## src/rtl/bka_pkg.sv

```systemverilog
// -----------------------------------------------------------------------------
// bka_pkg
//   Shared definitions for the digit-serial Brent-Kung subtractor:
//   - state_t      : controller states (IDLE / CALC / DONE)
//   - WIDTH_DEF    : default operand/result width
//   - DIGIT_DEF    : default bits processed per cycle
//   - NDIG_DEF     : default number of compute cycles (WIDTH_DEF / DIGIT_DEF)
//   - CNT_W_DEF    : default width of the digit counter
//   - cnt_width()  : counter width for an arbitrary digit count
// -----------------------------------------------------------------------------
package bka_pkg;

  typedef enum logic [1:0] {
    IDLE = 2'd0,
    CALC = 2'd1,
    DONE = 2'd2
  } state_t;

  localparam int WIDTH_DEF = 16;
  localparam int DIGIT_DEF = 4;
  localparam int NDIG_DEF  = WIDTH_DEF / DIGIT_DEF;
  localparam int CNT_W_DEF = (NDIG_DEF > 1) ? $clog2(NDIG_DEF) : 1;

  // A single-digit configuration still needs a one-bit counter.
  function automatic int cnt_width(input int ndig);
    return (ndig > 1) ? $clog2(ndig) : 1;
  endfunction

endpackage

```

## src/rtl/bka_4_cin.sv

```systemverilog
// -----------------------------------------------------------------------------
// bka_4_cin
//   4-bit Brent-Kung adder slice with carry-in and carry-out.
//   Ports:
//     a, b  in  4  addends
//     cin   in  1  carry into bit 0
//     s     out 4  sum
//     cout  out 1  carry out of bit 3
//   Structure: per-bit propagate/generate, a gray cell folding cin into bit 0,
//   the up-sweep (bits 1:0, 3:2, 3:0) and one down-sweep cell for bit 2:0.
// -----------------------------------------------------------------------------
module bka_4_cin (
  input  logic [3:0] a,
  input  logic [3:0] b,
  input  logic       cin,
  output logic [3:0] s,
  output logic       cout
);

  logic [3:0] g;
  logic [3:0] p;
  logic [3:0] c;
  logic       g_0c;   // group generate bits 0..-1 (cin treated as bit -1)
  logic       g_10;
  logic       g_32;
  logic       p_32;
  logic       g_30;
  logic       g_20;

  genvar gi;

  // Per-bit propagate/generate.
  generate
    for (gi = 0; gi < 4; gi++) begin : g_pg
      assign g[gi] = a[gi] & b[gi];
      assign p[gi] = a[gi] ^ b[gi];
    end
  endgenerate

  // Gray cells only need the group generate; the black cell on 3:2 also
  // forwards its group propagate to the 3:0 combine.
  assign g_0c = g[0] | (p[0] & cin);
  assign g_10 = g[1] | (p[1] & g_0c);
  assign g_32 = g[3] | (p[3] & g[2]);
  assign p_32 = p[3] & p[2];
  assign g_30 = g_32 | (p_32 & g_10);
  assign g_20 = g[2] | (p[2] & g_10);

  assign c    = {g_20, g_10, g_0c, cin};
  assign cout = g_30;

  generate
    for (gi = 0; gi < 4; gi++) begin : g_sum
      assign s[gi] = p[gi] ^ c[gi];
    end
  endgenerate

endmodule

```

## src/rtl/bka_sub_16_seq.sv

```systemverilog
// -----------------------------------------------------------------------------
// bka_sub_16_seq
//   Digit-serial subtractor q = a - b (mod 2^WIDTH), computed as a + ~b + 1,
//   one DIGIT-bit slice per cycle through a single Brent-Kung slice with a
//   registered carry between slices.
//   Ports:
//     clk        in   1      clock, rising edge
//     rst_n      in   1      asynchronous active-low reset
//     in_valid   in   1      a/b valid
//     in_ready   out  1      operands accepted (IDLE only)
//     a, b       in   WIDTH  minuend, subtrahend (sampled at acceptance only)
//     out_valid  out  1      q valid, held until out_ready
//     out_ready  in   1      consumer takes q
//     q          out  WIDTH  difference
//     borrow     out  1      only with BKA_SUB_BORROW_EN: 1 when a < b
//   Optional feature macro: BKA_SUB_BORROW_EN adds the borrow port and flop.
//   Acceptance at edge T raises out_valid after edge T+NDIG.
// -----------------------------------------------------------------------------
module bka_sub_16_seq
  import bka_pkg::*;
#(
  parameter int WIDTH = WIDTH_DEF,
  parameter int DIGIT = DIGIT_DEF
) (
  input  logic             clk,
  input  logic             rst_n,
  input  logic             in_valid,
  output logic             in_ready,
  input  logic [WIDTH-1:0] a,
  input  logic [WIDTH-1:0] b,
  output logic             out_valid,
  input  logic             out_ready,
  output logic [WIDTH-1:0] q
`ifdef BKA_SUB_BORROW_EN
  ,
  output logic             borrow
`endif
);

  localparam int NDIG  = WIDTH / DIGIT;
  localparam int CNT_W = cnt_width(NDIG);

  state_t           state_reg;
  state_t           state_next;
  logic [WIDTH-1:0] a_reg;
  logic [WIDTH-1:0] nb_reg;
  logic             carry_reg;
  logic [CNT_W-1:0] count_reg;

  logic             accept;
  logic             last;
  logic [DIGIT-1:0] a_dig [NDIG];
  logic [DIGIT-1:0] nb_dig [NDIG];
  logic [DIGIT-1:0] slice_a;
  logic [DIGIT-1:0] slice_b;
  logic [DIGIT-1:0] slice_s;
  logic             slice_c;

  genvar gi;

  assign accept = (state_reg == IDLE) && in_valid;
  assign last   = (count_reg == CNT_W'(NDIG - 1));

  // ---------------- controller ----------------
  always_ff @(posedge clk or negedge rst_n) begin
    if (!rst_n) begin
      state_reg <= IDLE;
    end else begin
      state_reg <= state_next;
    end
  end

  always_comb begin
    state_next = state_reg;
    in_ready   = 1'b0;
    out_valid  = 1'b0;
    case (state_reg)
      IDLE: begin
        in_ready = 1'b1;
        if (in_valid) state_next = CALC;
      end
      CALC: begin
        if (last) state_next = DONE;
      end
      DONE: begin
        out_valid = 1'b1;
        if (out_ready) state_next = IDLE;
      end
      default: state_next = IDLE;
    endcase
  end

  // ---------------- operand / carry / count ----------------
  // b is inverted at capture and the carry preset to 1 so the slice only
  // ever adds; that is the two's-complement subtract.
  always_ff @(posedge clk or negedge rst_n) begin
    if (!rst_n) begin
      a_reg     <= '0;
      nb_reg    <= '0;
      carry_reg <= 1'b0;
      count_reg <= '0;
    end else if (accept) begin
      a_reg     <= a;
      nb_reg    <= ~b;
      carry_reg <= 1'b1;
      count_reg <= '0;
    end else if (state_reg == CALC) begin
      carry_reg <= slice_c;
      count_reg <= last ? '0 : count_reg + 1'b1;
    end
  end

  // ---------------- slice select ----------------
  generate
    for (gi = 0; gi < NDIG; gi++) begin : g_dig
      assign a_dig[gi]  = a_reg[gi*DIGIT +: DIGIT];
      assign nb_dig[gi] = nb_reg[gi*DIGIT +: DIGIT];
    end
  endgenerate

  assign slice_a = a_dig[count_reg];
  assign slice_b = nb_dig[count_reg];

  generate
    if (DIGIT == 4) begin : g_bk
      bka_4_cin u_slice (
        .a    (slice_a),
        .b    (slice_b),
        .cin  (carry_reg),
        .s    (slice_s),
        .cout (slice_c)
      );
    end else begin : g_plain
      // Non-default digit sizes fall back to a behavioural adder.
      assign {slice_c, slice_s} = {1'b0, slice_a} + {1'b0, slice_b}
                                + {{DIGIT{1'b0}}, carry_reg};
    end
  endgenerate

  // ---------------- result digits ----------------
  // Each digit owns its register so only the addressed one toggles per cycle.
  generate
    for (gi = 0; gi < NDIG; gi++) begin : g_q
      logic [DIGIT-1:0] q_dig_reg;
      always_ff @(posedge clk or negedge rst_n) begin
        if (!rst_n) begin
          q_dig_reg <= '0;
        end else if ((state_reg == CALC) && (count_reg == CNT_W'(gi))) begin
          q_dig_reg <= slice_s;
        end
      end
      assign q[gi*DIGIT +: DIGIT] = q_dig_reg;
    end
  endgenerate

`ifdef BKA_SUB_BORROW_EN
  // Final carry 0 means a < b; captured as the last slice completes.
  logic borrow_reg;
  always_ff @(posedge clk or negedge rst_n) begin
    if (!rst_n) begin
      borrow_reg <= 1'b0;
    end else if ((state_reg == CALC) && last) begin
      borrow_reg <= ~slice_c;
    end
  end
  assign borrow = borrow_reg;
`endif

endmodule

```

## config.mk

```make
export PLATFORM = ihp-sg13g2
export DESIGN_NAME = bka_sub_16_seq
export DESIGN_NICKNAME = d
export VERILOG_FILES = /design/src/rtl/bka_pkg.sv /design/src/rtl/bka_4_cin.sv /design/src/rtl/bka_sub_16_seq.sv
export SDC_FILE = /design/constraint.sdc
export NUM_CORES = 1
export LEC_CHECK = 0
export BUFFER_PORTS_ARGS = -buffer_cell sg13g2_buf_4
export CAP_MARGIN = 5
export CORE_UTILIZATION = 56
export CTS_CLUSTER_SIZE = 4
export DETAILED_ROUTE_END_ITERATION = 12
export GPL_TIMING_DRIVEN = 0
export HOLD_SLACK_MARGIN = 0.03
export PLACE_DENSITY = 0.91
export SLEW_MARGIN = 20
export SYNTH_ARGS = -nofsm -noshare
export SYNTH_HDL_FRONTEND = slang
export SYNTH_SLANG_ARGS = --single-unit
export TNS_END_PERCENT = 5
```

## constraint.sdc

```tcl
create_clock -name clk -period 2.45 [get_ports clk]
set_input_delay 0.1225 -clock clk [delete_from_list [all_inputs] [get_ports clk]]
set_output_delay 0.1225 -clock clk [all_outputs]
set_load 0.01 [all_outputs]
```

## ihp-sg13g2_excerpts/config.mk

```make
# Excerpt of ihp-sg13g2/config.mk
# The design's config.mk overrides what is set with ?=.
export DONT_USE_CELLS += \
sg13g2_lgcp_1 \
sg13g2_sighold \
sg13g2_slgcp_1 \
sg13g2_dfrbp_2
export CORE_MARGIN ?= 17.5
export PLACE_DENSITY ?= 0.65
export MIN_ROUTING_LAYER    ?= Metal2
export MAX_ROUTING_LAYER    ?= Metal5
```

## ihp-sg13g2_excerpts/tech.lef

```lef
# Excerpt of ihp-sg13g2/lef/sg13g2_tech.lef
LAYER Metal2
  TYPE ROUTING ;
  DIRECTION VERTICAL ;
  PITCH 0.48 ;
  WIDTH 0.20 ;
END Metal2
LAYER Metal3
  TYPE ROUTING ;
  DIRECTION HORIZONTAL ;
  PITCH 0.42 ;
  WIDTH 0.20 ;
END Metal3
LAYER Metal4
  TYPE ROUTING ;
  DIRECTION VERTICAL ;
  PITCH 0.48 ;
  WIDTH 0.20 ;
END Metal4
LAYER Metal5
  TYPE ROUTING ;
  DIRECTION HORIZONTAL ;
  PITCH 0.42 ;
  WIDTH 0.20 ;
END Metal5
# Excerpt of ihp-sg13g2/lef/sg13g2_stdcell.lef
SITE CoreSite
  CLASS CORE ;
  SIZE 0.48 BY 3.78 ;
END CoreSite
```

## ihp-sg13g2_excerpts/setRC.tcl

```tcl
# Excerpt of ihp-sg13g2/setRC.tcl
# Resistance in kohm and capacitance in pF, per um of wire. Final timing uses extracted values instead.
set_layer_rc -layer Metal2 -resistance 2.53519E-03 -capacitance 1.69121E-04
set_layer_rc -layer Metal3 -resistance 1.54329E-03 -capacitance 1.82832E-04
set_layer_rc -layer Metal4 -resistance 6.31424E-04 -capacitance 1.66454E-04
set_layer_rc -layer Metal5 -resistance 6.84051E-04 -capacitance 8.57431E-05
set_wire_rc -signal -resistance 2.07259E-03 -capacitance 1.73072E-04
set_wire_rc -clock -resistance 2.48603E-03 -capacitance 1.44812E-04
```

## ihp-sg13g2_excerpts/cells.lib

```liberty
/* An excerpt, not the whole library; the values are those that the flow read. Cells: for some kinds
   of gate, the type with the most instances after synthesis (run 1). It also covers part of the
   worst setup path after layout (run 1). Some of that path's arcs have their delay table, with only
   the index points near the path's slews and loads. Where several tables fit an arc's edges, the
   slowest sets its delay; tables that set no delay on this path are left out. Other cells,
   attributes and tables are omitted. */
/* ihp-sg13g2/lib/sg13g2_stdcell_typ_1p20V_25C.lib */
library (sg13g2_stdcell_typ_1p20V_25C) {
  delay_model : table_lookup;
  capacitive_load_unit (1,pf);
  leakage_power_unit : "1pW";
  time_unit : "1ns";
  voltage_unit : "1V";
  nom_temperature : 25;
  nom_voltage : 1.2;
  operating_conditions (sg13g2_stdcell_typ_1p20V_25C) {
    process : 1;
    temperature : 25;
    voltage : 1.2;
  }
  lu_table_template (TIMING_DELAY_7x7ds1) {
    variable_1 : input_net_transition;
    variable_2 : total_output_net_capacitance;
  }
  cell (sg13g2_a22oi_1) {
    area : 10.8486;
    pin (Y) {
      direction : "output";
      function : "!((A1*A2)+(B1*B2))";
      max_capacitance : 0.3;
      timing () {
        related_pin : "B1";
        timing_sense : negative_unate;
        timing_type : combinational;
        when : "(A1 * !A2)";
        cell_rise (TIMING_DELAY_7x7ds1) {
          index_1 ("0.0186, 0.0966");
          index_2 ("0.001, 0.0234");
          values ( \
            "0.0570122, 0.189285", \
            "0.0875936, 0.225227" \
          );
        }
      }
    }
    pin (A1) {
      direction : "input";
      capacitance : 0.00310361;
      rise_capacitance : 0.00308057;
      fall_capacitance : 0.00312665;
    }
    pin (A2) {
      direction : "input";
      capacitance : 0.00309569;
      rise_capacitance : 0.00314706;
      fall_capacitance : 0.00304433;
    }
    pin (B1) {
      direction : "input";
      capacitance : 0.00303787;
      rise_capacitance : 0.00317505;
      fall_capacitance : 0.0029007;
    }
    pin (B2) {
      direction : "input";
      capacitance : 0.00301539;
      rise_capacitance : 0.00307879;
      fall_capacitance : 0.002952;
    }
  }
  cell (sg13g2_buf_1) {
    area : 7.2576;
    pin (X) {
      direction : "output";
      function : "A";
      max_capacitance : 0.3;
      timing () {
        related_pin : "A";
        timing_sense : positive_unate;
        timing_type : combinational;
        cell_rise (TIMING_DELAY_7x7ds1) {
          index_1 ("0.0186, 0.0966, 0.174");
          index_2 ("0.0234, 0.039, 0.0648");
          values ( \
            "0.115315, 0.158891, 0.230819", \
            "0.149228, 0.192875, 0.26469", \
            "0.170779, 0.214343, 0.286279" \
          );
        }
      }
    }
    pin (A) {
      direction : "input";
      capacitance : 0.00226339;
      rise_capacitance : 0.00229273;
      fall_capacitance : 0.00223405;
    }
  }
  cell (sg13g2_dfrbpq_1) {
    area : 48.9888;
    cell_leakage_power : 510.516;
    pin (Q) {
      direction : "output";
      function : "IQ";
      max_capacitance : 0.3;
      timing () {
        related_pin : "CLK";
        timing_sense : non_unate;
        timing_type : rising_edge;
        cell_rise (TIMING_DELAY_7x7ds1) {
          index_1 ("0.0186, 0.0966");
          index_2 ("0.001, 0.0234");
          values ( \
            "0.156312, 0.221556", \
            "0.193883, 0.259702" \
          );
        }
      }
    }
    pin (CLK) {
      direction : "input";
      capacitance : 0.00276968;
      rise_capacitance : 0.00296935;
      fall_capacitance : 0.00253673;
    }
    pin (D) {
      direction : "input";
      capacitance : 0.00141962;
      rise_capacitance : 0.00140953;
      fall_capacitance : 0.00142972;
    }
    pin (RESET_B) {
      direction : "input";
      capacitance : 0.00508666;
      rise_capacitance : 0.00509659;
      fall_capacitance : 0.00507838;
    }
    ff (IQ,IQN) {
      clear : "RESET_B'";
      clocked_on : "CLK";
      next_state : "D";
    }
  }
  cell (sg13g2_mux2_1) {
    area : 18.144;
    cell_leakage_power : 246.339;
    pin (X) {
      direction : "output";
      function : "(!S*A0)+(S*A1)";
      max_capacitance : 0.3;
      timing () {
        related_pin : "A0";
        timing_sense : positive_unate;
        timing_type : combinational;
        cell_rise (TIMING_DELAY_7x7ds1) {
          index_1 ("0.0966, 0.174, 0.3294");
          index_2 ("0.001, 0.0234");
          values ( \
            "0.112718, 0.182556", \
            "0.136505, 0.207222", \
            "0.170835, 0.242963" \
          );
        }
      }
    }
    pin (A0) {
      direction : "input";
      capacitance : 0.00278055;
      rise_capacitance : 0.00282301;
      fall_capacitance : 0.00273808;
    }
    pin (A1) {
      direction : "input";
      capacitance : 0.00288461;
      rise_capacitance : 0.0029269;
      fall_capacitance : 0.00284232;
    }
    pin (S) {
      direction : "input";
      capacitance : 0.00505031;
      rise_capacitance : 0.00509659;
      fall_capacitance : 0.00500403;
    }
  }
  cell (sg13g2_nor2_1) {
    area : 7.2576;
    pin (Y) {
      direction : "output";
      function : "!(A+B)";
      max_capacitance : 0.3;
      timing () {
        related_pin : "B";
        timing_sense : negative_unate;
        timing_type : combinational;
        cell_fall (TIMING_DELAY_7x7ds1) {
          index_1 ("0.0186, 0.0966");
          index_2 ("0.001, 0.0234");
          values ( \
            "0.0219387, 0.0737406", \
            "0.0431965, 0.119781" \
          );
        }
      }
    }
    pin (A) {
      direction : "input";
      capacitance : 0.00304068;
      rise_capacitance : 0.00301218;
      fall_capacitance : 0.00306918;
    }
    pin (B) {
      direction : "input";
      capacitance : 0.00291906;
      rise_capacitance : 0.00299277;
      fall_capacitance : 0.00284534;
    }
  }
  cell (sg13g2_o21ai_1) {
    area : 9.072;
    cell_leakage_power : 126.64;
    pin (Y) {
      direction : "output";
      function : "!((A1+A2)*B1)";
      max_capacitance : 0.3;
    }
    pin (A1) {
      direction : "input";
      capacitance : 0.00337155;
      rise_capacitance : 0.00346418;
      fall_capacitance : 0.00327892;
    }
    pin (A2) {
      direction : "input";
      capacitance : 0.0033406;
      rise_capacitance : 0.00352754;
      fall_capacitance : 0.00315366;
    }
    pin (B1) {
      direction : "input";
      capacitance : 0.00320963;
      rise_capacitance : 0.00329962;
      fall_capacitance : 0.00311964;
    }
  }
  cell (sg13g2_xnor2_1) {
    area : 14.5152;
    pin (Y) {
      direction : "output";
      function : "!(A^B)";
      max_capacitance : 0.3;
      timing () {
        related_pin : "A";
        timing_sense : non_unate;
        timing_type : combinational;
        cell_rise (TIMING_DELAY_7x7ds1) {
          index_1 ("0.0966, 0.174, 0.3294");
          index_2 ("0.001, 0.0234, 0.039");
          values ( \
            "0.0819378, 0.218583, 0.308879", \
            "0.0990472, 0.246367, 0.337443", \
            "0.12188, 0.295512, 0.392438" \
          );
        }
      }
    }
    pin (A) {
      direction : "input";
      capacitance : 0.00562179;
      rise_capacitance : 0.00565498;
      fall_capacitance : 0.0055886;
    }
    pin (B) {
      direction : "input";
      capacitance : 0.00508831;
      rise_capacitance : 0.00510961;
      fall_capacitance : 0.00506701;
    }
  }
}
```

# Yosys cells after proc, flatten, opt, wreduce, memory -nomap -nowiden
# Index checks and enable logic that the tools add are counted.
[op_classes]
add_sub_neg = 1
mul = 0
div_mod_pow = 0
n_lt_le_gt_ge = 1
eq_ne = 8
shifts = 0
n_mux = 17
n_bitwise = 25
n_reduce_logical = 9
[ops]
columns = ["op", "count"]
rows = [
  ["$bmux 4 s2", 2],
  ["$mux 4", 4],
  ["$not 16->16", 1],
  ["$mux 2", 6],
  ["$and 1x1->1", 10],
  ["$xor 1x1->1", 8],
  ["$eq 2x2->1 const B", 3],
  ["$ne 2x2->1 const B", 3],
  ["$pmux 2 s3", 1],
  ["$logic_and 1x1->1", 5],
  ["$or 1x1->1", 5],
  ["$eq 2x1->1 const B", 2],
  ["$logic_not 2->1", 2],
  ["$mux 1", 4],
  ["$ge 3x3->1 const B", 1],
  ["$not 2->3", 1],
  ["$reduce_and 3->1", 1],
  ["$add 2x1->2 const B", 1],
  ["$reduce_bool 2->1", 1],
]
[totals]
ff_bits = 53
latch_bits = 0
ramBits = 0
mem_bits_ro = 0
out_inout_bits = 18
elab_cells = 70
memories = 0

# Longest topological paths before layout
# Gate-level depths: netlist (run 1).
[logic_depth]
word_depth = 13
depth_mapped = 8
depth_no_buf = 6

# Modules after synthesis
# A second synthesis (run 1) with hierarchy kept.
[unflattened]
hier_cells = 176
area_unflattened_um2 = 4398.0
[by_module_without_submodules]
columns = ["mod", "n_inst", "cells_per_inst", "area_each_um2", "seq_area_each_um2"]
rows = [
  ["bka_sub_16_seq", 1, 155, 4154.9, 2596.4],
  ["bka_4_cin", 1, 21, 243.1, 0.0],
]

# Worst setup path after synthesis (run 1)
# No wires, ideal clock.
[synth_path]
path_type = "reg2reg"
start = "reg count_reg[1]"
end = "reg g_q[0].q_dig_reg[3]"
setup_ns = 0.118
t_arrival_ns = 1.064
required_time_ns = 2.332
slack_ns = 1.268
path_stages_with_launch = 9
path_buffers = 2
synth_period_minus_slack_ns = 1.182
cell_sequence = "dfrbpq_1 -> buf_8 -> buf_8 -> mux4_1 -> nor2_1 -> nor2_1 -> a22oi_1 -> xnor2_1 -> mux2_1"
[synth_between]
elab_chain_cells = 12
[synth_lines]
columns = ["item", "line_no", "text"]
rows = [
  ["from (decl)", "bka_sub_16_seq.sv:48", "logic [CNT_W-1:0] count_reg;"],
  ["from (signal assigned)", "bka_sub_16_seq.sv:109", "count_reg <= last ? '0 : count_reg + 1'b1;"],
  ["$not 2->3 (implied by the code)", "bka_sub_16_seq.sv:121, bka_sub_16_seq.sv:122", ""],
  ["$bmux 4 s2 (on tied branches)", "bka_sub_16_seq.sv:121, bka_sub_16_seq.sv:122", ""],
  ["$mux 4 (on tied branches) (2 in series)", "bka_sub_16_seq.sv:121, bka_sub_16_seq.sv:122", ""],
  ["$xor 1x1->1", "bka_4_cin.sv:36", "assign p[gi] = a[gi] ^ b[gi];"],
  ["$and 1x1->1", "bka_4_cin.sv:42", "assign g_0c = g[0] | (p[0] & cin);"],
  ["$or 1x1->1", "bka_4_cin.sv:42", ""],
  ["$and 1x1->1", "bka_4_cin.sv:43", "assign g_10 = g[1] | (p[1] & g_0c);"],
  ["$or 1x1->1", "bka_4_cin.sv:43", ""],
  ["$and 1x1->1", "bka_4_cin.sv:47", "assign g_20 = g[2] | (p[2] & g_10);"],
  ["$or 1x1->1", "bka_4_cin.sv:47", ""],
  ["$xor 1x1->1", "bka_4_cin.sv:54", "assign s[gi] = p[gi] ^ c[gi];"],
  ["to (signal assigned)", "bka_sub_16_seq.sv:149", "q_dig_reg <= slice_s;"],
  ["to (decl)", "bka_sub_16_seq.sv:144", "logic [DIGIT-1:0] q_dig_reg;"],
]
# Several ways; a longest one is shown, not always the timed one. The select of a mux whose other input is x is not followed.
# A chain may end at the register's enable or synchronous reset.

# Final worst setup path (run 1)
# Ends and elaborated chain as after synthesis.

# Use of the excerpt's cells after synthesis (run 1)
[synth_cells_by_type]
columns = ["lib_cell", "count", "area_um2"]
rows = [
  ["dfrbpq_1", 53, 2596.4],
  ["mux2_1", 32, 580.6],
  ["o21ai_1", 20, 181.4],
  ["nor2_1", 10, 72.6],
  ["xnor2_1", 6, 87.1],
  ["buf_1", 6, 43.5],
  ["a22oi_1", 2, 21.7],
  ["types not in the excerpt (14)", 49, 700.4],
  ["all cells", 178, 4283.7],
]

# Cell delays on the worst setup path of the routed design (run 1)
# Extracted parasitics: loads include the wires, and delays are computed at the effective capacitance, not at the whole load.
[layout_path_start]
path_type = "reg2reg"
launch_clk_at_ns = 0.2350
[layout_path_arcs]
columns = ["lib_cell", "arc", "edge_in_out", "wire_delay_in_ns", "input_slew_ns", "fanout", "load_pF", "arc_delay_ns", "t_out_ns"]
rows = [
  ["dfrbpq_1", "CLK -> Q", "rise -> rise", 0.0000, 0.0510, 1, 0.0102, 0.1988, 0.4338],
  ["buf_8", "A -> X", "rise -> rise", 0.0001, 0.0508, 5, 0.0561, 0.0929, 0.5268],
  ["buf_8", "A -> X", "rise -> rise", 0.0008, 0.0408, 3, 0.0261, 0.0764, 0.6039],
  ["buf_1", "A -> X", "rise -> rise", 0.0002, 0.0268, 8, 0.0477, 0.1861, 0.7902],
  ["mux4_1", "S0 -> X", "rise -> fall", 0.0010, 0.1988, 3, 0.0220, 0.3409, 1.1321],
  ["nor2_1", "B -> Y", "fall -> rise", 0.0004, 0.1029, 1, 0.0053, 0.0872, 1.2197],
  ["nor2_1", "B -> Y", "rise -> fall", 0.0000, 0.0740, 1, 0.0060, 0.0526, 1.2724],
  ["a22oi_1", "B1 -> Y", "fall -> rise", 0.0001, 0.0372, 2, 0.0113, 0.1258, 1.3983],
  ["xnor2_1", "A -> Y", "rise -> rise", 0.0001, 0.1300, 4, 0.0168, 0.1886, 1.5870],
  ["mux2_1", "A0 -> X", "rise -> rise", 0.0002, 0.1679, 1, 0.0020, 0.1379, 1.7252],
]
[layout_path_end]
t_arrival_ns = 1.7252
required_time_ns = 2.5688
slack_ns = 0.8437

==> flow_summary.toml, run 1 <==
[layout]
most-common-layout-cells = "sg13g2_buf_4, sg13g2_dfrbpq_1, sg13g2_mux2_1"
numnets_final = 305
antenna_cells = 0
area_growth_from_synthesis_to_layout_pct = 28.5
final_common_cell = "sg13g2_buf_4"
num-fill-cells = 257
post_route_cells_drive_above_1_share_pct = 24.4

[route]
firstDrtPassIters = 4
drt_drc_violations_left = 0
viasPerCell = 6.21
post_drt_wl_per_cell_um = 29.5
routed-via-count = 1676
drt-initial-drc-count = 131
wirelength_mm = 7.98
antenna_left = 0

[timing]
timing.final.max_slew_violations = 0
setup_total_negative_slack_ns = 0
rsz_0062_raised_after_global_routing = "false"
report.final.setup_viol = 0
skew_ns = 0.00664
slew_headroom_pct = 90.0
post-route-min-period_ns = 1.61
report.final.hold_viol_count = 0
max_fanout_violation_count = 0
worst_slew_pin_slew_ns = 0.250
layout_worst_path_cycle_share_pct = 65.6
achievable-frequency_ghz = 0.623
final.hold.worst_slack_ns = 0.0406

[worst_setup_path]
cp_data_arrival_time_ns = 1.73
critical_path.reg2reg.startpoint = "count_reg[1]$_DFFE_PN0P_"
timing.critical_path.fanout_max = 8
sort_of_element_at_the_start_of_the_critical_path = "flop"
cp_bufs_invs = 3
slowest_stage = "sg13g2_mux4_1"
endpoint_kind = "flop"
path_delay_family = "multiplexers"
r2r_slack_ns = 0.84
worstRegToRegCells = 9
crit_chain = "buf_8 -> buf_8 -> buf_1 -> mux4_1 -> nor2_1 -> nor2_1 -> a22oi_1 -> xnor2_1 -> mux2_1"
crit_path_end = "g_q[0].q_dig_reg[3]$_DFFE_PN0P_"
cp-startpoint = "count_reg[1]$_DFFE_PN0P_"
timing.critical_path.required_ns = 2.57
endpoint_of_the_most_critical_register_to_register_path = "g_q[0].q_dig_reg[3]$_DFFE_PN0P_"
critPathKind = "reg -> reg"
worst-path-stages = 9
critPathMaxStageDelay_ns = 0.34

[floorplan]
rows = 22
die_w_um = 122
floorplan.die_area_um2 = 15000
floorplan.initialDensity_pct = 59.3
ios = 54
die_h_um = 122
nWellTaps = 0
core_area_um2 = 7220

[global_route]
groute.usage.overall_pct = 7.52
vias_in_the_first_global_route = 1778
grt.overflow.total = 0
grt_antenna_before_repair = 0
grt_pass1_wl_mm = 12.5
pin_count_of_the_biggest_net_entering_global_routing = 9

[clock_tree]
cts_inserted_buffers = 9
cts_tree = "done"
worst_setup_hold_path_clk_slew_ns = 0.05
clock_sinks = 53
worst_skew_late_latency_ns = 0.23
clk_root_buffer_cell = "sg13g2_buf_4"
ctsLongestPathBuffers = 2
htree_num_levels = 3

[worst_hold_path]
hold_class = "in -> reg"
min-delay-start = "b[0]"

[job]
maxCapViolCount = 0

[synth]
post_synth_num_cell_types = 21
syn-mean-instance-area_um2 = 24.1
post_synth_instance_area_um2 = 4280
synth-seq-cells = 53
yosysSeqAreaShare_pct = 60.6
syn_nets = 214
syn-instance-count = 178
yosys_warnings = 1

[pwr]
power_per_cell_area_nw_per_um2 = 676
fin_total_pwr_mw = 3.72
max_ir_drop_vdd_mv = 6.83
total_leakage_power_nw = 161

[placement]
io_buffers = 53
dpl.hpwl_mm = 5.94
gpl.final_weighted_congestion = 0.538

[run_status]
status = "complete, no violations"
## final cells by class
class                   count  area, um^2  share of cell area [%]
clock inverters             3        16.3                   0.297
inverters                   3        16.3                   0.297
plain buffers              10         123                    2.24
clock buffers               9         131                    2.37
repair buffers             80        1070                    19.5
flip-flops and latches     53        2600                    47.2
multi-input cells         112        1550                    28.1
## synth_stat cells
cell type	count	share of area (%)
sg13g2_xor2_1	2	0.68
sg13g2_a22oi_1	2	0.51
sg13g2_nor3_1	1	0.21
sg13g2_buf_8	3	1.7
sg13g2_buf_2	1	0.21
sg13g2_mux4_1	8	7.1
sg13g2_buf_1	6	1.0
sg13g2_a221oi_1	1	0.34
sg13g2_a21o_1	1	0.30
sg13g2_o21ai_1	20	4.2
sg13g2_a21oi_1	2	0.42
sg13g2_nand2b_1	5	1.1
sg13g2_nor2_1	10	1.7
sg13g2_nand2_1	19	3.2
sg13g2_mux2_1	32	14
sg13g2_dfrbpq_1	53	61
sg13g2_nand3_1	1	0.21
sg13g2_inv_1	3	0.38
sg13g2_xnor2_1	6	2.0
sg13g2_and4_1	1	0.34
sg13g2_nor2b_1	1	0.21
## routing by layer
layer   wire [um]  vias up  global-route usage, %
Metal5          0        -                      0
Metal2       4130      771                   19.2
Metal4        269        0                  0.216
Metal1          -      863                      -
Metal3       3580       42                   11.7
## worst register-to-register path, stage delays in order, from the launching register on
cell and delay (ns):
sg13g2_dfrbpq_1 0.20, sg13g2_buf_8 0.09, sg13g2_buf_8 0.08, sg13g2_buf_1 0.19, sg13g2_mux4_1 0.34, sg13g2_nor2_1 0.09
sg13g2_nor2_1 0.05, sg13g2_a22oi_1 0.13, sg13g2_xnor2_1 0.19, sg13g2_mux2_1 0.14
## worst min path at each step
| stage | to | slack, ns | depth (start not counted) |
|---|---|---|---|
| final | nb_reg[0]$_DFFE_PN0P_ | 0.04 | 2 |
| after CTS | nb_reg[4]$_DFFE_PN0P_ | 0.03 | 2 |
| after global placement | nb_reg[2]$_DFFE_PN0P_ | 0.27 | 2 |
| after detailed placement | nb_reg[7]$_DFFE_PN0P_ | 0.28 | 2 |
| after floorplan | nb_reg[10]$_DFFE_PN0P_ | 0.20 | 1 |
| after global routing | nb_reg[8]$_DFFE_PN0P_ | 0.03 | 2 |
## report_power, final
| group | total [mW] | internal [mW] | switching (mW) |
|---|---|---|---|
| Clock | 0.314 | 0.139 | 0.175 |
| Sequential | 1.94 | 1.78 | 0.156 |
| Combinational | 1.47 | 0.815 | 0.652 |
## per-stage QoR
step | worst slack [ns] | utilization [%] | cell area (um^2) | std cells
finish | 0.844 | 76.2 | 5500 | 270
global route | 0.729 | 76.2 | 5500 | 270
CTS | 0.857 | 75.3 | 5440 | 266
detailed placement | 0.877 | 71.4 | 5160 | 246
global placement | 1.12 | 69.9 | 5050 | 231
floorplan | 1.27 | - | 4280 | 178
## what timing repair did
| action | 4_1_cts | 5_1_grt |
|---|---|---|
| hold buffers | 8 | 4 |
| setup endpoints to repair | 0 | 0 |
| gates resized for setup | 0 | 0 |
| hold endpoints to repair | 8 | 4 |
| setup buffers | 0 | 0 |
## kinds of logic after synthesis
kind of cell	count (synthesis)	synth area share, %
and+or+nand+nor	38	6.95
xor gates and xnor gates	8	2.71
muxes	40	20.7
DFF	53	60.6
AOI/OAI and AO/OA	26	5.80
buffers and inverters	13	3.26
No activity file was read; power rests on OpenSTA's default activity.
==> run 2: changes to the inputs <==
- CORE_UTILIZATION: 56 -> 49
- PLACE_DENSITY: 0.91 -> 0.84
- clock period: 2.45 -> 1.39 ns (I/O delays scaled with it)
==> run 2 against run 1 <==
Against the previous run: count of clock-buffer cells in the layout unchanged; non-clock buffer count grew 31; setup slack got worse by 0.83 ns; highest routed layer is now Metal5.
==> flow_summary.toml, run 2 (synthesized netlist as in run 1, its figures left out) <==
[floorplan]
floorplan.initialDensity_pct = 50.7
ios = 54
nWellTaps = 0
rows = 24
die_h_um = 129
floorplan.die_area_um2 = 16500
die_w_um = 129
core_area_um2 = 8450

[layout]
numnets_final = 336
final_common_cell = "sg13g2_buf_4"
post_route_cells_drive_above_1_share_pct = 25.9
most-common-layout-cells = "sg13g2_buf_4, sg13g2_dfrbpq_1, sg13g2_dlygate4sd3_1"
area_growth_from_synthesis_to_layout_pct = 41.4
antenna_cells = 0
utilization_pct = 71.7
num-fill-cells = 345
stdcell_area_um2 = 6060

[global_route]
grt.overflow.total = 0
grt_pass1_wl_mm = 13.1
grt_antenna_before_repair = 0
globalRoutemetal2Util_pct = 20.5
groute.usage.overall_pct = 7.56
vias_in_the_first_global_route = 1882
grt_use_metal4_pct = 0.231
pin_count_of_the_biggest_net_entering_global_routing = 9
use_metal3_pct = 10.7
grt_busiest_layer = "Metal2"

[timing]
layout_worst_path_cycle_share_pct = 98.8
skew_ns = 0.0106
achievable-frequency_ghz = 0.728
timing.final.max_slew_violations = 0
report.final.hold_viol_count = 0
worst_slew_pin_slew_ns = 0.263
slew_headroom_pct = 89.5
report.final.setup_viol = 0
post-route-min-period_ns = 1.37
rsz_0062_raised_after_global_routing = "true"
layout_setup_ws_ns = 0.0162
max_fanout_violation_count = 0

[worst_setup_path]
critPathMaxStageDelay_ns = 0.27
crit_chain = "buf_8 -> buf_16 -> buf_16 -> mux4_1 -> nor2_2 -> nor2_1 -> a22oi_1 -> xnor2_1 -> mux2_1"
worstRegToRegCells = 9
endpoint_of_the_most_critical_register_to_register_path = "g_q[0].q_dig_reg[3]$_DFFE_PN0P_"
worst-path-stages = 9
r2r_slack_ns = 0.02
worst_path_most_repeated_cell = "sg13g2_buf_16"
critical_path.reg2reg.startpoint = "count_reg[1]$_DFFE_PN0P_"
timing.critical_path.required_ns = 1.51
sort_of_element_at_the_start_of_the_critical_path = "flop"
cp_bufs_invs = 3
timing.critical_path.fanout_max = 4
endpoint_kind = "flop"
cp_data_arrival_time_ns = 1.49
critPathKind = "reg -> reg"
path_delay_family = "multiplexers"
slowest_stage = "sg13g2_mux4_1"
cp-startpoint = "count_reg[1]$_DFFE_PN0P_"

[route]
post_drt_wl_per_cell_um = 28.8
detailroute.wirelength.metal4_um = 237
antenna_left = 0
wirelength_mm = 8.65
firstDrtPassIters = 4
routed-via-count = 1781
viasPerCell = 5.92
wl_metal2_mm = 4.94
drt-initial-drc-count = 103
metal3_wirelength_mm = 3.47
drt_drc_violations_left = 0

[pwr]
total_leakage_power_nw = 211
max_ir_drop_vdd_mv = 5.01
power_per_cell_area_nw_per_um2 = 1150
fin_total_pwr_mw = 6.95

[placement]
place_area_um2 = 5170
pre_cts_ws_ns = -0.219
dpl.hpwl_mm = 6.04
gpl.final_weighted_congestion = 0.491
io_buffers = 53

[clock_tree]
ctsLongestPathBuffers = 2
worst_setup_hold_path_clk_slew_ns = 0.06
worst_skew_late_latency_ns = 0.24
clk_root_buffer_cell = "sg13g2_buf_4"
clock_sinks = 53
cts_tree = "done"
cts_inserted_buffers = 9
htree_num_levels = 3

[job]
maxCapViolCount = 0

[worst_hold_path]
min-delay-start = "in_valid"
hold_end = "nb_reg[0]$_DFFE_PN0P_"
hold_class = "in -> reg"
worst_hold_path.num_cells = 4

[run_status]
status = "complete, no violations"
## run 2: metal layers
metal | up-vias | part of all wire, %
Metal1 | 922 | -
Metal2 | 816 | 57
Metal3 | 41 | 40
Metal4 | 2 | 2.7
Metal5 | - | 0.069
## run 2: how the worst max path moves through the flow
| stage | end | slack [ns] |
|---|---|---|
| after floorplan | g_q[0].q_dig_reg[3]$_DFFE_PN0P_ | 0.21 |
| after global placement | g_q[0].q_dig_reg[3]$_DFFE_PN0P_ | 0.05 |
| after detailed placement | g_q[0].q_dig_reg[3]$_DFFE_PN0P_ | -0.22 |
| after CTS | g_q[0].q_dig_reg[3]$_DFFE_PN0P_ | 0.006 |
| after global routing | g_q[0].q_dig_reg[3]$_DFFE_PN0P_ | -0.09 |
| final | g_q[0].q_dig_reg[3]$_DFFE_PN0P_ | 0.02 |
## run 2: layout make-up
type / count / area (um^2) / area share [%]
flip-flops and latches: 53 / 2600 / 42.9
repair buffers: 111 / 1580 / 26.1
multi-input cells: 112 / 1560 / 25.8
clock buffers: 9 / 131 / 2.16
clock inverters: 3 / 16.3 / 0.270
plain buffers: 10 / 151 / 2.49
inverters: 3 / 16.3 / 0.270
## run 2: per-stage QoR
stage               setup TNS, ns  hold WS (ns)  std cells
floorplan                       0         0.151        178
global placement                0         0.222        231
detailed placement          -1.15         0.227        247
CTS                             0        0.0403        294
global route               -0.420         0.149        301
finish                          0         0.151        301
## run 2: timing repair
item                                   in CTS  in global routing
setup endpoints to repair                   9                 20
cloned                                      0                  0
hold buffers                               32                  1
setup buffers                               3                  6
pin swaps                                   2                  3
endpoints found under the hold margin      32                  1
resized for setup                           5                 13
## run 2: worst register-to-register path, delay by kind of cell, from the launching register on
kind            cells  stage delay (ns)
xor+xnor            1             0.20
buf+inv             3             0.22
mux                 2             0.42
compound gates      1             0.12
simple gates        2             0.11
flops               1             0.20
## run 2: power by group
part           switching, mW  internal [mW]  total [mW]
registers              0.277           3.15        3.42
clock network          0.329          0.245       0.574
logic                   1.25           1.70        2.95
==> run 3: changes to the inputs <==
--- a/config.mk
+++ b/config.mk
@@ -14,4 +14,5 @@
 export HOLD_SLACK_MARGIN = 0.03
 export PLACE_DENSITY = 0.84
+export SKIP_LAST_GASP = 1
 export SLEW_MARGIN = 20
 export SYNTH_ARGS = -nofsm -noshare
==> constraint.sdc (replaced) <==
create_clock -name clk -period 1.39 [get_ports clk]
set_input_delay 0.0695 -clock clk [delete_from_list [all_inputs] [get_ports clk]]
set_output_delay 0.0695 -clock clk [all_outputs]
set_load 0.1 [all_outputs]
==> run 3 against run 2 <==
Against the previous run: the run now ends with setup timing unresolved; largest cell class unchanged; clock skew down 0.0068 ns; sequential power about the same; largest power group is now combinational logic; cell count down 2.3%.
==> flow_summary.toml, run 3 (synthesized netlist as in run 1, its figures left out) <==
[layout]
area_growth_from_synthesis_to_layout_pct = 37.6
antenna_cells = 0
most-common-layout-cells = "sg13g2_buf_4, sg13g2_dfrbpq_1, sg13g2_mux2_1, sg13g2_dlygate4sd3_1, sg13g2_buf_1"
utilization_pct = 69.8
numnets_final = 329
final-instance-count-excl-fill = 294
stdcell_area_um2 = 5890
final_common_cell = "sg13g2_buf_4"
post_route_cells_drive_above_1_share_pct = 24.1

[floorplan]
floorplan.die_area_um2 = 16500
rows = 24
die_h_um = 129
ios = 54
die_w_um = 129
floorplan.initialDensity_pct = 50.7
nWellTaps = 0
core_area_um2 = 8450

[clock_tree]
ctsLongestPathBuffers = 2
clock_sinks = 53
worst_skew_late_latency_ns = 0.23
cts_tree = "done"
clk_root_buffer_cell = "sg13g2_buf_4"
worst_setup_hold_path_clk_slew_ns = 0.05
htree_num_levels = 3
cts_inserted_buffers = 9

[route]
wirelength_mm = 8.26
viasPerCell = 5.79
post_drt_wl_per_cell_um = 28.1
metal3_wirelength_mm = 3.42
detailroute.wirelength.metal4_um = 220
wl_metal2_mm = 4.61
drt_drc_violations_left = 0
drt-initial-drc-count = 82
antenna_left = 0
routed-via-count = 1701
firstDrtPassIters = 4

[placement]
place_area_um2 = 5170
pre_cts_ws_ns = -0.164
placedCellCount = 247
gpl.final_weighted_congestion = 0.505
dpl.hpwl_mm = 5.98
io_buffers = 53

[worst_setup_path]
timing.critical_path.required_ns = 1.51
sort_of_element_at_the_start_of_the_critical_path = "flop"
cp_data_arrival_time_ns = 1.51
critPathKind = "reg -> reg"
endpoint_kind = "flop"
timing.critical_path.fanout_max = 5

[pwr]
p_sw_share_pct = 34.4
p_seq_share_pct = 45.4
max_ir_drop_vdd_mv = 10.8
share_clk_of_total_power_pct = 7.4
total_switching_power_mw = 2.58
total_leakage_power_nw = 218
cellInternalPower_mw = 4.94
power_per_cell_area_nw_per_um2 = 1280
power.share.combinational_pct = 47.2
fin_total_pwr_mw = 7.52

[timing]
final.hold.worst_slack_ns = 0.0461
skew_ns = 0.00380
report.final.hold_viol_count = 0
setup_total_negative_slack_ns = -0.00166
layout_worst_path_cycle_share_pct = 100
worst_slew_pin_slew_ns = 0.254
layout_setup_ws_ns = -0.00166
report.final.setup_viol = 1
rsz_0062_raised_after_global_routing = "true"
max_fanout_violation_count = 0
timing.final.max_slew_violations = 0
slew_headroom_pct = 89.9
achievable-frequency_ghz = 0.719
post-route-min-period_ns = 1.39

[global_route]
grt.overflow.total = 0
grt_antenna_before_repair = 0
grt_pass1_wl_mm = 12.8
pin_count_of_the_biggest_net_entering_global_routing = 9
groute.usage.overall_pct = 7.19
vias_in_the_first_global_route = 1851

[run_status]
status = "finished with violations"
failed_checks = "setup timing"

[worst_hold_path]
hold_class = "in -> reg"

[job]
maxCapViolCount = 0
run 3: power by group through the flow:
stage | combinational [mW] | sequential [mW] | clock (mW)
5_1_grt | 3.78 | 3.48 | 0.615
3_5_place_dp | 3.39 | 3.45 | 0
4_1_cts | 3.50 | 3.42 | 0.567
6_report | 3.55 | 3.42 | 0.556
2_1_floorplan | 1.84 | 4.14 | 0
3_3_place_gp | 3.26 | 3.43 | 0
run 3: worst max-delay path, stage by stage (launching register included):
cell,delay [ns]
sg13g2_dfrbpq_1,0.20
sg13g2_buf_8,0.09
sg13g2_mux4_1,0.28
sg13g2_nor2_1,0.12
sg13g2_o21ai_1,0.11
sg13g2_a22oi_1,0.13
sg13g2_xnor2_1,0.20
sg13g2_mux2_1,0.14
run 3: worst paths after layout:
check | start | endpoint | slack (ns) | cells past startpoint
setup / recovery | count_reg[0]$_DFFE_PN0P_ | g_q[0].q_dig_reg[3]$_DFFE_PN0P_ | -0.002 | 7
hold / removal | out_ready | state_reg[1]$_DFFE_PN0P_ | 0.05 | 3
setup reg to reg | count_reg[0]$_DFFE_PN0P_ | g_q[0].q_dig_reg[3]$_DFFE_PN0P_ | -0.002 | 7
hold reg to reg | nb_reg[15]$_DFFE_PN0P_ | nb_reg[15]$_DFFE_PN0P_ | 0.29 | 2
max in group asynchronous | rst_n | g_q[3].q_dig_reg[3]$_DFFE_PN0P_ | 0.60 | 5
min in group asynchronous | rst_n | g_q[3].q_dig_reg[0]$_DFFE_PN0P_ | 0.31 | 3
run 3: repair_timing:
| item | in CTS | in global routing |
|---|---|---|
| hold endpoints to repair | 30 | 2 |
| setup endpoints to repair | 8 | 20 |
| setup buffers | 1 | 2 |
| pin swaps | 2 | 2 |
| hold buffers | 30 | 2 |
| gates resized for setup | 5 | 2 |
run 3: metal layers:
metal   GRT usage (%)  vias to the layer above  share of wire, %
Metal1              -                      915                 -
Metal2           19.7                      750                56
Metal3           10.1                       32                41
Metal4          0.144                        4               2.7
Metal5              0                        -             0.085
run 3: cell type report:
class / count / area, um^2
multi-input cells: 112 / 1560
flip-flops and latches: 53 / 2600
inverters: 3 / 16.3
clock inverters: 3 / 16.3
fillers: 346 / 2550
repair buffers: 104 / 1460
plain buffers: 10 / 123
clock buffers: 9 / 131
